### src/rtl/uart_tx_mmio_pkg.sv
// uart_regs: shared definitions for the memory-mapped UART transmitter.
//   - register offsets within the 4-byte register window
//   - STATUS and CTRL bit positions
//   - TX serialiser state type
package uart_regs;

    localparam logic [1:0] RegData   = 2'd0;
    localparam logic [1:0] RegStatus = 2'd1;
    localparam logic [1:0] RegCtrl   = 2'd2;

    // STATUS bits; the fill count occupies [7:4]
    localparam int StFull    = 0;
    localparam int StEmpty   = 1;
    localparam int StBusy    = 2;
    localparam int StOvf     = 3;
    localparam int StCountLo = 4;

    // CTRL bits; flush and ovf_clr are write-1 pulses and read back 0
    localparam int CtrlTxEn   = 0;
    localparam int CtrlIrqEn  = 1;
    localparam int CtrlFlush  = 2;
    localparam int CtrlOvfClr = 3;

    typedef enum logic [1:0] {
        TxIdle  = 2'd0,
        TxStart = 2'd1,
        TxData  = 2'd2,
        TxStop  = 2'd3
    } tx_state_t;

endpackage

### src/rtl/uart_tx_mmio_fifo.sv
// sync_fifo: single-clock FIFO with combinational head read.
//   clk_in, reset (async, active-low)
//   push/wdata : enqueue; ignored when full unless a pop happens in the same cycle
//   pop        : dequeue head; ignored when empty
//   flush      : empties the FIFO, takes priority over a simultaneous push
//   rdata      : current head entry
//   full, empty, count (0..DEPTH)
module sync_fifo #(
    parameter  int WIDTH = 8,
    parameter  int DEPTH = 4,
    localparam int AW    = $clog2(DEPTH),
    localparam int CW    = $clog2(DEPTH + 1)
) (
    input  logic             clk_in,
    input  logic             reset,
    input  logic             push,
    input  logic             pop,
    input  logic             flush,
    input  logic [WIDTH-1:0] wdata,
    output logic [WIDTH-1:0] rdata,
    output logic             full,
    output logic             empty,
    output logic [CW-1:0]    count
);

    logic [WIDTH-1:0] mem [DEPTH];
    logic [AW-1:0]    wr_ptr;
    logic [AW-1:0]    rd_ptr;
    logic             do_push;
    logic             do_pop;

    assign full    = (count == CW'(DEPTH));
    assign empty   = (count == '0);
    assign rdata   = mem[rd_ptr];
    assign do_pop  = pop && !empty;
    // A pop frees a slot in the same cycle, so a push into a full FIFO is
    // still accepted when it coincides with a pop.
    assign do_push = push && (!full || do_pop) && !flush;

    always_ff @(posedge clk_in or negedge reset) begin
        if (!reset) begin
            wr_ptr <= '0;
            rd_ptr <= '0;
            count  <= '0;
        end else if (flush) begin
            wr_ptr <= '0;
            rd_ptr <= '0;
            count  <= '0;
        end else begin
            // Pointers are AW bits wide, so they wrap modulo DEPTH for free.
            if (do_push) wr_ptr <= wr_ptr + 1'b1;
            if (do_pop)  rd_ptr <= rd_ptr + 1'b1;
            case ({do_push, do_pop})
                2'b10:   count <= count + CW'(1);
                2'b01:   count <= count - CW'(1);
                default: count <= count;
            endcase
        end
    end

    always_ff @(posedge clk_in) begin
        if (do_push) mem[wr_ptr] <= wdata;
    end

endmodule

### src/rtl/uart_tx_mmio.sv
// uart_tx_mmio: memory-mapped 8N1 UART transmitter for the cpu6502 bus.
//   clk_in, reset (async, active-low)
//   address_in, data_in, READ_write : CPU bus (READ_write 1 = write)
//   data_out    : combinational read data, 8'h00 when not selected
//   selected    : combinational, address_in within BASE_ADDR..BASE_ADDR+3
//   tx_out      : registered serial line, idle high
//   tx_idle_irq : registered, FIFO empty and serialiser idle with irq_en set
//
// state   | meaning
// TxIdle  | line high; pops the FIFO head when tx_en and data available
// TxStart | start bit (low) for CLKS_PER_BIT cycles
// TxData  | 8 data bits LSB first, CLKS_PER_BIT cycles each
// TxStop  | stop bit (high) for CLKS_PER_BIT cycles, then back to TxIdle
module uart_tx_mmio
    import uart_regs::*;
#(
    parameter logic [15:0] BASE_ADDR    = 16'h8000,
    parameter int          CLKS_PER_BIT = 16,
    parameter int          FIFO_DEPTH   = 4
) (
    input  logic        clk_in,
    input  logic        reset,
    input  logic [15:0] address_in,
    input  logic [7:0]  data_in,
    input  logic        READ_write,
    output logic [7:0]  data_out,
    output logic        selected,
    output logic        tx_out,
    output logic        tx_idle_irq
);

    localparam int BW = $clog2(CLKS_PER_BIT);
    localparam int CW = $clog2(FIFO_DEPTH + 1);
    localparam logic [BW-1:0] BaudLast = BW'(CLKS_PER_BIT - 1);

    logic [1:0]    reg_off;
    logic          wr_en;
    logic          data_wr;
    logic          ctrl_wr;
    logic          flush;
    logic          ovf_clr;
    logic          tx_en;
    logic          irq_en;
    logic          ovf;
    logic          fifo_pop;
    logic [7:0]    fifo_rdata;
    logic          fifo_full;
    logic          fifo_empty;
    logic [CW-1:0] fifo_count;
    logic [7:0]    status;
    tx_state_t     state;
    logic [BW-1:0] baud;
    logic [2:0]    bit_idx;
    logic [7:0]    shift;
    logic          baud_last;

    assign selected = (address_in[15:2] == BASE_ADDR[15:2]);
    assign reg_off  = address_in[1:0];
    assign wr_en    = selected && READ_write;
    assign data_wr  = wr_en && (reg_off == RegData);
    assign ctrl_wr  = wr_en && (reg_off == RegCtrl);
    assign flush    = ctrl_wr && data_in[CtrlFlush];
    assign ovf_clr  = ctrl_wr && data_in[CtrlOvfClr];
    assign fifo_pop = (state == TxIdle) && tx_en && !fifo_empty;

    sync_fifo #(.WIDTH(8), .DEPTH(FIFO_DEPTH)) u_fifo (
        .clk_in (clk_in),
        .reset  (reset),
        .push   (data_wr),
        .pop    (fifo_pop),
        .flush  (flush),
        .wdata  (data_in),
        .rdata  (fifo_rdata),
        .full   (fifo_full),
        .empty  (fifo_empty),
        .count  (fifo_count)
    );

    always_ff @(posedge clk_in or negedge reset) begin
        if (!reset) begin
            tx_en       <= 1'b1;
            irq_en      <= 1'b0;
            ovf         <= 1'b0;
            tx_idle_irq <= 1'b0;
        end else begin
            if (ctrl_wr) begin
                tx_en  <= data_in[CtrlTxEn];
                irq_en <= data_in[CtrlIrqEn];
            end
            // A dropped byte on the same edge as ovf_clr keeps the flag set.
            if (data_wr && fifo_full && !fifo_pop) ovf <= 1'b1;
            else if (ovf_clr)                      ovf <= 1'b0;
            tx_idle_irq <= fifo_empty && (state == TxIdle) && irq_en;
        end
    end

    assign baud_last = (baud == BaudLast);

    always_ff @(posedge clk_in or negedge reset) begin
        if (!reset) begin
            state   <= TxIdle;
            baud    <= '0;
            bit_idx <= '0;
            shift   <= '0;
            tx_out  <= 1'b1;
        end else begin
            case (state)
                TxIdle: begin
                    baud <= '0;
                    if (fifo_pop) begin
                        state  <= TxStart;
                        shift  <= fifo_rdata;
                        tx_out <= 1'b0;
                    end
                end
                TxStart: begin
                    if (baud_last) begin
                        state   <= TxData;
                        baud    <= '0;
                        bit_idx <= '0;
                        tx_out  <= shift[0];
                    end else begin
                        baud <= baud + 1'b1;
                    end
                end
                TxData: begin
                    if (baud_last) begin
                        baud <= '0;
                        if (bit_idx == 3'd7) begin
                            state  <= TxStop;
                            tx_out <= 1'b1;
                        end else begin
                            // shift[0] is on the line; shift[1] is the next bit.
                            bit_idx <= bit_idx + 1'b1;
                            shift   <= {1'b0, shift[7:1]};
                            tx_out  <= shift[1];
                        end
                    end else begin
                        baud <= baud + 1'b1;
                    end
                end
                TxStop: begin
                    if (baud_last) begin
                        state <= TxIdle;
                        baud  <= '0;
                    end else begin
                        baud <= baud + 1'b1;
                    end
                end
                default: begin
                    state  <= TxIdle;
                    baud   <= '0;
                    tx_out <= 1'b1;
                end
            endcase
        end
    end

    always_comb begin
        status                    = '0;
        status[StFull]            = fifo_full;
        status[StEmpty]           = fifo_empty;
        status[StBusy]            = (state != TxIdle);
        status[StOvf]             = ovf;
        status[StCountLo +: 4]    = 4'(fifo_count);
    end

    always_comb begin
        data_out = 8'h00;
        if (selected) begin
            case (reg_off)
                RegStatus: data_out = status;
                RegCtrl:   data_out = {6'b0, irq_en, tx_en};
                default:   data_out = 8'h00;
            endcase
        end
    end

endmodule

### config.mk
export PLATFORM = ihp-sg13g2
export DESIGN_NAME = uart_tx_mmio
export DESIGN_NICKNAME = d
export VERILOG_FILES = /design/src/rtl/uart_tx_mmio_pkg.sv /design/src/rtl/uart_tx_mmio_fifo.sv /design/src/rtl/uart_tx_mmio.sv
export SDC_FILE = /design/constraint.sdc
export NUM_CORES = 1
export LEC_CHECK = 0
export ABC_AREA = 0
export BUFFER_PORTS_ARGS = -buffer_cell sg13g2_buf_4
export CAP_MARGIN = 30
export CORE_UTILIZATION = 50
export CTS_CLUSTER_DIAMETER = 80
export CTS_CLUSTER_SIZE = 7
export DETAILED_ROUTE_END_ITERATION = 8
export GPL_ROUTABILITY_DRIVEN = 0
export GPL_TIMING_DRIVEN = 0
export PLACE_DENSITY = 0.84
export SLEW_MARGIN = 20
export SYNTH_ARGS = -nofsm -noshare
export SYNTH_HDL_FRONTEND = slang
export SYNTH_SLANG_ARGS = --single-unit
### constraint.sdc
create_clock -name clk_in -period 1.4 [get_ports clk_in]
set_input_delay 0.28 -clock clk_in [delete_from_list [all_inputs] [get_ports clk_in]]
set_output_delay 0.28 -clock clk_in [all_outputs]
set_load 0.01 [all_outputs]
### ihp-sg13g2_excerpts/config.mk
# Some lines of ihp-sg13g2/config.mk
# The design's config.mk overrides what is set with ?=.
export DONT_USE_CELLS += \
sg13g2_lgcp_1 \
sg13g2_sighold \
sg13g2_slgcp_1 \
sg13g2_dfrbp_2
export IO_PLACER_V ?= Metal2
export IO_PLACER_H ?= Metal3
export MIN_ROUTING_LAYER    ?= Metal2
export MAX_ROUTING_LAYER    ?= Metal5
### ihp-sg13g2_excerpts/tech.lef
# Some lines of ihp-sg13g2/lef/sg13g2_tech.lef
LAYER Metal2
  TYPE ROUTING ;
  DIRECTION VERTICAL ;
  PITCH 0.48 ;
  WIDTH 0.20 ;
END Metal2
LAYER Metal3
  TYPE ROUTING ;
  DIRECTION HORIZONTAL ;
  PITCH 0.42 ;
  WIDTH 0.20 ;
END Metal3
LAYER Metal4
  TYPE ROUTING ;
  DIRECTION VERTICAL ;
  PITCH 0.48 ;
  WIDTH 0.20 ;
END Metal4
LAYER Metal5
  TYPE ROUTING ;
  DIRECTION HORIZONTAL ;
  PITCH 0.42 ;
  WIDTH 0.20 ;
END Metal5
# Some lines of ihp-sg13g2/lef/sg13g2_stdcell.lef
SITE CoreSite
  CLASS CORE ;
  SIZE 0.48 BY 3.78 ;
END CoreSite
### ihp-sg13g2_excerpts/setRC.tcl
# Some lines of ihp-sg13g2/setRC.tcl
# Resistance in kohm and capacitance in pF, per um of wire. Final timing uses extracted values instead.
set_layer_rc -layer Metal2 -resistance 2.53519E-03 -capacitance 1.69121E-04
set_layer_rc -layer Metal3 -resistance 1.54329E-03 -capacitance 1.82832E-04
set_layer_rc -layer Metal4 -resistance 6.31424E-04 -capacitance 1.66454E-04
set_layer_rc -layer Metal5 -resistance 6.84051E-04 -capacitance 8.57431E-05
set_wire_rc -signal -resistance 2.07259E-03 -capacitance 1.73072E-04
set_wire_rc -clock -resistance 2.48603E-03 -capacitance 1.44812E-04
### ihp-sg13g2_excerpts/cells.lib
/* An excerpt, not the whole library; the values are those that the flow read. It holds, for a
   selection of cell families, the type with the most total area after synthesis. It also covers
   part of the worst setup path after synthesis. Delay tables are given for some arcs of that path,
   cut to the rows and columns near its slews and loads. Where several tables fit an arc's edges,
   the slowest sets its delay; tables that set no delay on this path are left out. Everything else
   is left out. */
/* ihp-sg13g2/lib/sg13g2_stdcell_typ_1p20V_25C.lib */
library (sg13g2_stdcell_typ_1p20V_25C) {
  delay_model : table_lookup;
  capacitive_load_unit (1,pf);
  leakage_power_unit : "1pW";
  time_unit : "1ns";
  voltage_unit : "1V";
  input_threshold_pct_fall : 50;
  input_threshold_pct_rise : 50;
  nom_temperature : 25;
  nom_voltage : 1.2;
  output_threshold_pct_fall : 50;
  output_threshold_pct_rise : 50;
  slew_lower_threshold_pct_fall : 20;
  slew_lower_threshold_pct_rise : 20;
  slew_upper_threshold_pct_fall : 80;
  slew_upper_threshold_pct_rise : 80;
  operating_conditions (sg13g2_stdcell_typ_1p20V_25C) {
    process : 1;
    temperature : 25;
    voltage : 1.2;
  }
  lu_table_template (TIMING_DELAY_7x7ds1) {
    variable_1 : input_net_transition;
    variable_2 : total_output_net_capacitance;
  }
  cell (sg13g2_a21oi_1) {
    area : 9.072;
    cell_leakage_power : 114.477;
    pin (Y) {
      direction : "output";
      function : "!((A1*A2)+B1)";
    }
    pin (A1) {
      direction : "input";
      capacitance : 0.00301392;
      rise_capacitance : 0.00298592;
      fall_capacitance : 0.00304192;
    }
    pin (A2) {
      direction : "input";
      capacitance : 0.00304949;
      rise_capacitance : 0.00309582;
      fall_capacitance : 0.00300316;
    }
    pin (B1) {
      direction : "input";
      capacitance : 0.00287829;
      rise_capacitance : 0.0029488;
      fall_capacitance : 0.00280779;
    }
  }
  cell (sg13g2_and2_1) {
    area : 9.072;
    cell_leakage_power : 137.61;
    pin (X) {
      direction : "output";
      function : "(A*B)";
    }
    pin (A) {
      direction : "input";
      capacitance : 0.00254256;
      rise_capacitance : 0.00254437;
      fall_capacitance : 0.00254074;
    }
    pin (B) {
      direction : "input";
      capacitance : 0.00253612;
      rise_capacitance : 0.0025895;
      fall_capacitance : 0.00248274;
    }
  }
  cell (sg13g2_and4_2) {
    area : 16.3296;
    pin (X) {
      direction : "output";
      function : "(A*B*C*D)";
      timing () {
        related_pin : "D";
        timing_sense : positive_unate;
        timing_type : combinational;
        cell_rise (TIMING_DELAY_7x7ds1) {
          index_1 ("0.0966, 0.174, 0.3294");
          index_2 ("0.001, 0.0468, 0.078");
          values ( \
            "0.1966, 0.295924, 0.343739", \
            "0.218312, 0.318436, 0.366087", \
            "0.252832, 0.35552, 0.403629" \
          );
        }
      }
    }
    pin (A) {
      direction : "input";
      capacitance : 0.00237367;
      rise_capacitance : 0.00236495;
      fall_capacitance : 0.0023824;
    }
    pin (B) {
      direction : "input";
      capacitance : 0.00249258;
      rise_capacitance : 0.00253172;
      fall_capacitance : 0.00245345;
    }
    pin (C) {
      direction : "input";
      capacitance : 0.00249039;
      rise_capacitance : 0.00253879;
      fall_capacitance : 0.00244199;
    }
    pin (D) {
      direction : "input";
      capacitance : 0.0024971;
      rise_capacitance : 0.00255491;
      fall_capacitance : 0.00243929;
    }
  }
  cell (sg13g2_dfrbpq_1) {
    area : 48.9888;
    cell_leakage_power : 510.516;
    pin (Q) {
      direction : "output";
      function : "IQ";
    }
    pin (CLK) {
      direction : "input";
      capacitance : 0.00276968;
      rise_capacitance : 0.00296935;
      fall_capacitance : 0.00253673;
    }
    pin (D) {
      direction : "input";
      capacitance : 0.00141962;
      rise_capacitance : 0.00140953;
      fall_capacitance : 0.00142972;
    }
    pin (RESET_B) {
      direction : "input";
      capacitance : 0.00508666;
      rise_capacitance : 0.00509659;
      fall_capacitance : 0.00507838;
    }
    ff (IQ,IQN) {
      clear : "RESET_B'";
      clocked_on : "CLK";
      next_state : "D";
    }
  }
  cell (sg13g2_mux2_1) {
    area : 18.144;
    cell_leakage_power : 246.339;
    pin (X) {
      direction : "output";
      function : "(!S*A0)+(S*A1)";
      timing () {
        related_pin : "S";
        timing_sense : negative_unate;
        timing_type : combinational;
        when : "(A0 * !A1)";
        cell_fall (TIMING_DELAY_7x7ds1) {
          index_1 ("0.0966, 0.174, 0.3294");
          index_2 ("0.001, 0.0234, 0.039");
          values ( \
            "0.171992, 0.237997, 0.274246", \
            "0.193266, 0.259153, 0.295551", \
            "0.223782, 0.289763, 0.326061" \
          );
        }
      }
    }
    pin (A0) {
      direction : "input";
      capacitance : 0.00278055;
      rise_capacitance : 0.00282301;
      fall_capacitance : 0.00273808;
    }
    pin (A1) {
      direction : "input";
      capacitance : 0.00288461;
      rise_capacitance : 0.0029269;
      fall_capacitance : 0.00284232;
    }
    pin (S) {
      direction : "input";
      capacitance : 0.00505031;
      rise_capacitance : 0.00509659;
      fall_capacitance : 0.00500403;
    }
  }
  cell (sg13g2_nand4_1) {
    area : 10.8864;
    pin (Y) {
      direction : "output";
      function : "!(A*B*C*D)";
      timing () {
        related_pin : "B";
        timing_sense : negative_unate;
        timing_type : combinational;
        cell_fall (TIMING_DELAY_7x7ds1) {
          index_1 ("0.0186, 0.0966, 0.174");
          index_2 ("0.001, 0.0234");
          values ( \
            "0.0712232, 0.249198", \
            "0.0971045, 0.281225", \
            "0.115536, 0.311595" \
          );
        }
      }
    }
    pin (A) {
      direction : "input";
      capacitance : 0.00287103;
      rise_capacitance : 0.00290247;
      fall_capacitance : 0.00283958;
    }
    pin (B) {
      direction : "input";
      capacitance : 0.00301034;
      rise_capacitance : 0.00310698;
      fall_capacitance : 0.00291369;
    }
    pin (C) {
      direction : "input";
      capacitance : 0.00302907;
      rise_capacitance : 0.00313842;
      fall_capacitance : 0.00291972;
    }
    pin (D) {
      direction : "input";
      capacitance : 0.00299934;
      rise_capacitance : 0.00312127;
      fall_capacitance : 0.00287742;
    }
  }
  cell (sg13g2_nor2_1) {
    area : 7.2576;
    cell_leakage_power : 82.9235;
    pin (Y) {
      direction : "output";
      function : "!(A+B)";
    }
    pin (A) {
      direction : "input";
      capacitance : 0.00304068;
      rise_capacitance : 0.00301218;
      fall_capacitance : 0.00306918;
    }
    pin (B) {
      direction : "input";
      capacitance : 0.00291906;
      rise_capacitance : 0.00299277;
      fall_capacitance : 0.00284534;
    }
  }
  cell (sg13g2_nor3_2) {
    area : 16.3296;
    pin (Y) {
      direction : "output";
      function : "!(A+B+C)";
      timing () {
        related_pin : "C";
        timing_sense : negative_unate;
        timing_type : combinational;
        cell_rise (TIMING_DELAY_7x7ds1) {
          index_1 ("0.0186, 0.0966, 0.174");
          index_2 ("0.001, 0.0468, 0.078");
          values ( \
            "0.0462979, 0.253526, 0.390759", \
            "0.0695274, 0.282839, 0.420789", \
            "0.0837911, 0.313448, 0.451341" \
          );
        }
      }
    }
    pin (A) {
      direction : "input";
      capacitance : 0.00575969;
      rise_capacitance : 0.00569391;
      fall_capacitance : 0.00582547;
    }
    pin (B) {
      direction : "input";
      capacitance : 0.0057518;
      rise_capacitance : 0.00575015;
      fall_capacitance : 0.00575344;
    }
    pin (C) {
      direction : "input";
      capacitance : 0.00557185;
      rise_capacitance : 0.00574315;
      fall_capacitance : 0.00540054;
    }
  }
  cell (sg13g2_nor4_2) {
    area : 21.7728;
    pin (Y) {
      direction : "output";
      function : "!(A+B+C+D)";
      timing () {
        related_pin : "A";
        timing_sense : negative_unate;
        timing_type : combinational;
        cell_rise (TIMING_DELAY_7x7ds1) {
          index_1 ("0.0186, 0.0966, 0.174");
          index_2 ("0.001, 0.0468");
          values ( \
            "0.111204, 0.386114", \
            "0.13666, 0.41212", \
            "0.153314, 0.431654" \
          );
        }
      }
    }
    pin (A) {
      direction : "input";
      capacitance : 0.00575888;
      rise_capacitance : 0.00569235;
      fall_capacitance : 0.0058254;
    }
    pin (B) {
      direction : "input";
      capacitance : 0.00571716;
      rise_capacitance : 0.00569981;
      fall_capacitance : 0.0057345;
    }
    pin (C) {
      direction : "input";
      capacitance : 0.00567206;
      rise_capacitance : 0.00570015;
      fall_capacitance : 0.00564397;
    }
    pin (D) {
      direction : "input";
      capacitance : 0.00553397;
      rise_capacitance : 0.00571868;
      fall_capacitance : 0.00534926;
    }
  }
}
* The excerpt's cells in the synthesized netlist *
cells by type
  cell              count  total area (um2)
  dfrbpq_1          61     2,988.3
  mux2_1            38     689.5
  nor2_1            29     210.5
  a21oi_1           20     181.4
  and2_1            11     99.8
  nand4_1           4      43.5
  nor4_2            2      43.5
  nor3_2            2      32.7
  and4_2            1      16.3
  other types (26)  98     1,161.1
  all cells         266    5,466.7

* Cell delays on the worst setup path before layout *
Ideal clock, no wire load.

launch
  path kind = input-to-reg
  input arrival = 0.2800 ns

arc by arc
  cell     pins    transitions   slew at the input (ns)  load capacitance (pF)  arc delay (ns)  output arrival (ns)
  nor4_2   A to Y  fall to rise  0.0000                  0.0057                 0.1332          0.4132
  and4_2   D to X  rise to rise  0.1094                  0.0144                 0.2292          0.6424
  nand4_1  B to Y  rise to fall  0.0643                  0.0086                 0.1476          0.7900
  nor3_2   C to Y  fall to rise  0.1328                  0.0408                 0.2681          1.0581
  mux2_1   S to X  rise to fall  0.2900                  0.0014                 0.2173          1.2754

end of the path
  arrival = 1.2754 ns
  required time = 1.2784 ns
  slack = 0.0030 ns

==> impl_results.md <==
* Status: complete, but fails checks
* Violated checks: max-fanout violations, negative setup slack
* Detailed Route WL at around 9700 um
* # fillers at between 400 and 500
* I/O Buffers at 36
* Synth cell types at 35
* ANT cells at 0
* Clock transition at the registers of the reported paths at ~0.03 ns
* Ports at 38
* IR drop worst, VDD at 3932 uV
* Final period demand of the worst path at between 1 and 1.5 ns
* Initial antenna violation count at 0
* Nets@finish at about 410
* Routed via count at 2264
* Fin. max-slew vios at 0
* Post-synthesis cell count at roughly 270
* Die ar. at roughly 20000 sq um
* CTS H-Tree Depth at 4
* Die Wd at around 140 um
* Synth top cells by count: 61 x dfrbpq_1, 38 x mux2_1, 29 x nor2_1, 20 x a21oi_1, 11 x and2_1
* Startpoint types: input port
* RSZ-0062 raised after global routing: yes
* Worst-Margin Slew at roughly 0.34 ns
* Mapped Avg Cell Area at 20.55 sq um
* Root buffer cell: buf_4
* Global-route wire length before repair at roughly 15000 um
* Number of remaining DRC errors at 0
* Setup ws final at -0.008998 ns
* Synthesis-stage register bit count at 61
* Worst Setup End Kind: register
* Multi-input gate area at around 2300 sq um
* FF/Latch Area at ~3000 sq um
* Reg2reg setup slack at 0 ns
* Post-CTS Hold Fix Bufs at 0
* Synth-to-layout area growth at 28.28%
* Half-perimeter wire length after placement at between 6000 and 7000 um
* Tap Count at 0
* Power density cells at ~750 nW/um^2
* Post-Syn Area at around 5500 sq um
* CP Max Fanout at 8
* Final setup fails at 1
* Total congestion overflow at 0
* Worst min-delay path class: input port to register
* Max-Cap Viols at 0
* Vias/cell at slightly below 6
* Antenna Nets Post-Route at 0
* CTS buffer count at 17
* Max-fanout violation count at 1
* Headroom to the max-slew limit at 86.29%
* Hold Fails Final Rpt at 0
* DIE HEIGHT at about 140 um
* Top_reg_cell synth: dfrbpq_1
* Register area share after synthesis at ~55%
* Share of cells above drive strength 1 at about a fifth
* Crit Path Class: input port to register
* Clock skew at about 0.0063 ns
* Setup WS pre-CTS at -0.2872 ns
* Top-count cell post-synth: dfrbpq_1
* # rows at 27
* First-pass DRT Iterations at 4
* Synth top area cells: dfrbpq_1 55%, mux2_1 13%, mux4_1 5.6%
* Yosys top cell by area: dfrbpq_1
* Worst Path Arrival at roughly 1.6 ns
* Required @ worst endpoint at 1.60 ns
* Top cell type's share of synthesized area at between 50% and 60%
* Part of the cycle the worst path needs at 100.6%
* Post-DR wirelength/cell at between 20 and 30 um
* CTS tree: done
* Total Power at about 0.0053 W
* Largest net degree at the start of global routing at 17
* Synth warnings at 1
* Leakage at between 200 and 300 nW
* GRT Total Usage at between 7 and 8%
* Initial core utilization at between 50% and 60%
* Max Clk Rate at between 700 and 800 MHz
* Clock Sinks at around 60
* Core area at between 10000 and 15000 sq um
* Deepest clock path buffer count at 2
* First DRT Iteration DRCs at 174
* Vias in the first global route at around 2300
* Clock latency on the worst-skew pair at about 0.33 ns
==> where the power goes <==
group | total [W] | internal [W] | switching, W
clock | 0.00135 | 0.000865 | 0.000481
sequential | 0.00281 | 0.00269 | 0.000120
combinational | 0.00111 | 0.000656 | 0.000451
==> kinds of logic (layout without fill, tap and decap cells) <==
logic type      after synthesis  in the layout  share of synthesized area [%]
compound gates               30             30                          5.142
xor+xnor                      7              7                          1.859
buf+inv                      21            104                          2.987
flops                        61             61                          54.66
mux                          46             46                          18.19
other cells                   2             33                         0.2655
simple gates                 99             99                          16.89
==> through the flow <==
step / util (%) / instances / area, sq um / setup TNS (ns) / hold slack (ns)
3_5_place_dp: 59.34 / 346 / 6309 / -8.028 / 0.2959
5_1_grt: 65.97 / 380 / 7013 / -0.7026 / 0.09610
6_report: 65.97 / 380 / 7013 / -0.008998 / 0.1289
3_3_place_gp: 58.46 / 333 / 6214 / -5.027 / 0.2938
2_1_floorplan: - / 297 / 5692 / 0 / 0.2702
4_1_cts: 64.23 / 372 / 6828 / 0 / 0.1113
==> layout make-up <==
type	count	share of cell area, %
plain buffers	9	1.423
clock buffers	17	5.589
clock inverters	3	0.2329
inverters	10	0.7762
multi-input cells	182	33.25
flip-flops and latches	61	42.61
tie cells	33	3.415
repair buffers	65	12.70
==> registers in the layout, summed over array words and instances (netlist names), 2 cells and up <==
| name | cells |
|---|---|
| shift | 8 |
| state | 2 |
| baud | 4 |
| u_fifo.rd_ptr | 2 |
| u_fifo.wr_ptr | 2 |
| bit_idx | 3 |
| u_fifo.count | 3 |
| u_fifo.mem | 32 |
==> worst max-delay path: stages <==
cell and delay [ns]:
buf_8 0.06, nor4_2 0.15, and4_2 0.22, buf_1 0.08, buf_1 0.11, and4_2 0.23, nand3b_1 0.14, buf_2 0.12
buf_8 0.09, mux2_1 0.14
==> cell usage in the layout, fill, tap and decap left out, types with 8 or more instances in the layout <==
cell type | netlist | layout
and2_1 | 11 | 11
inv_1 | 10 | 13
buf_1 | 6 | 25
a21oi_1 | 20 | 20
tiehi | 1 | 32
buf_8 | 1 | 23
nand3_1 | 10 | 10
buf_4 | 1 | 36
dfrbpq_1 | 61 | 61
mux2_1 | 38 | 38
mux4_1 | 8 | 8
nor2_1 | 29 | 29
nand2_1 | 9 | 8
==> path summary, 6_finish.rpt <==
path,start,to,depth (start not counted)
worst max-delay path,address_in[7],u_fifo.mem[1][6],10
worst min-delay path,data_in[0],tx_en,2
worst max register to register,state[0],u_fifo.mem[1][6],9
worst min register to register,shift[7],shift[7],2
max in group asynchronous,reset,shift[4],3
min in group asynchronous,reset,u_fifo.wr_ptr[1],1
==> repair_timing <==
action	in CTS	in global routing
setup buffers	8	8
gates cloned	0	0
resized for setup	12	15
endpoints found under the setup margin	44	45
pin swaps	6	8
hold endpoints to repair	0	0
==> per-layer routing <==
metal   track usage (%)  part of all wire [%]  wire length, um  vias to the layer above
Metal1                -                     -                -                     1190
Metal2            19.02                    59             5687                     1020
Metal3            10.29                    39             3745                       54
Metal4                0                   2.4              236                        0
Metal5                0                     0                0                        -
(Power assumes the default switching activity.)
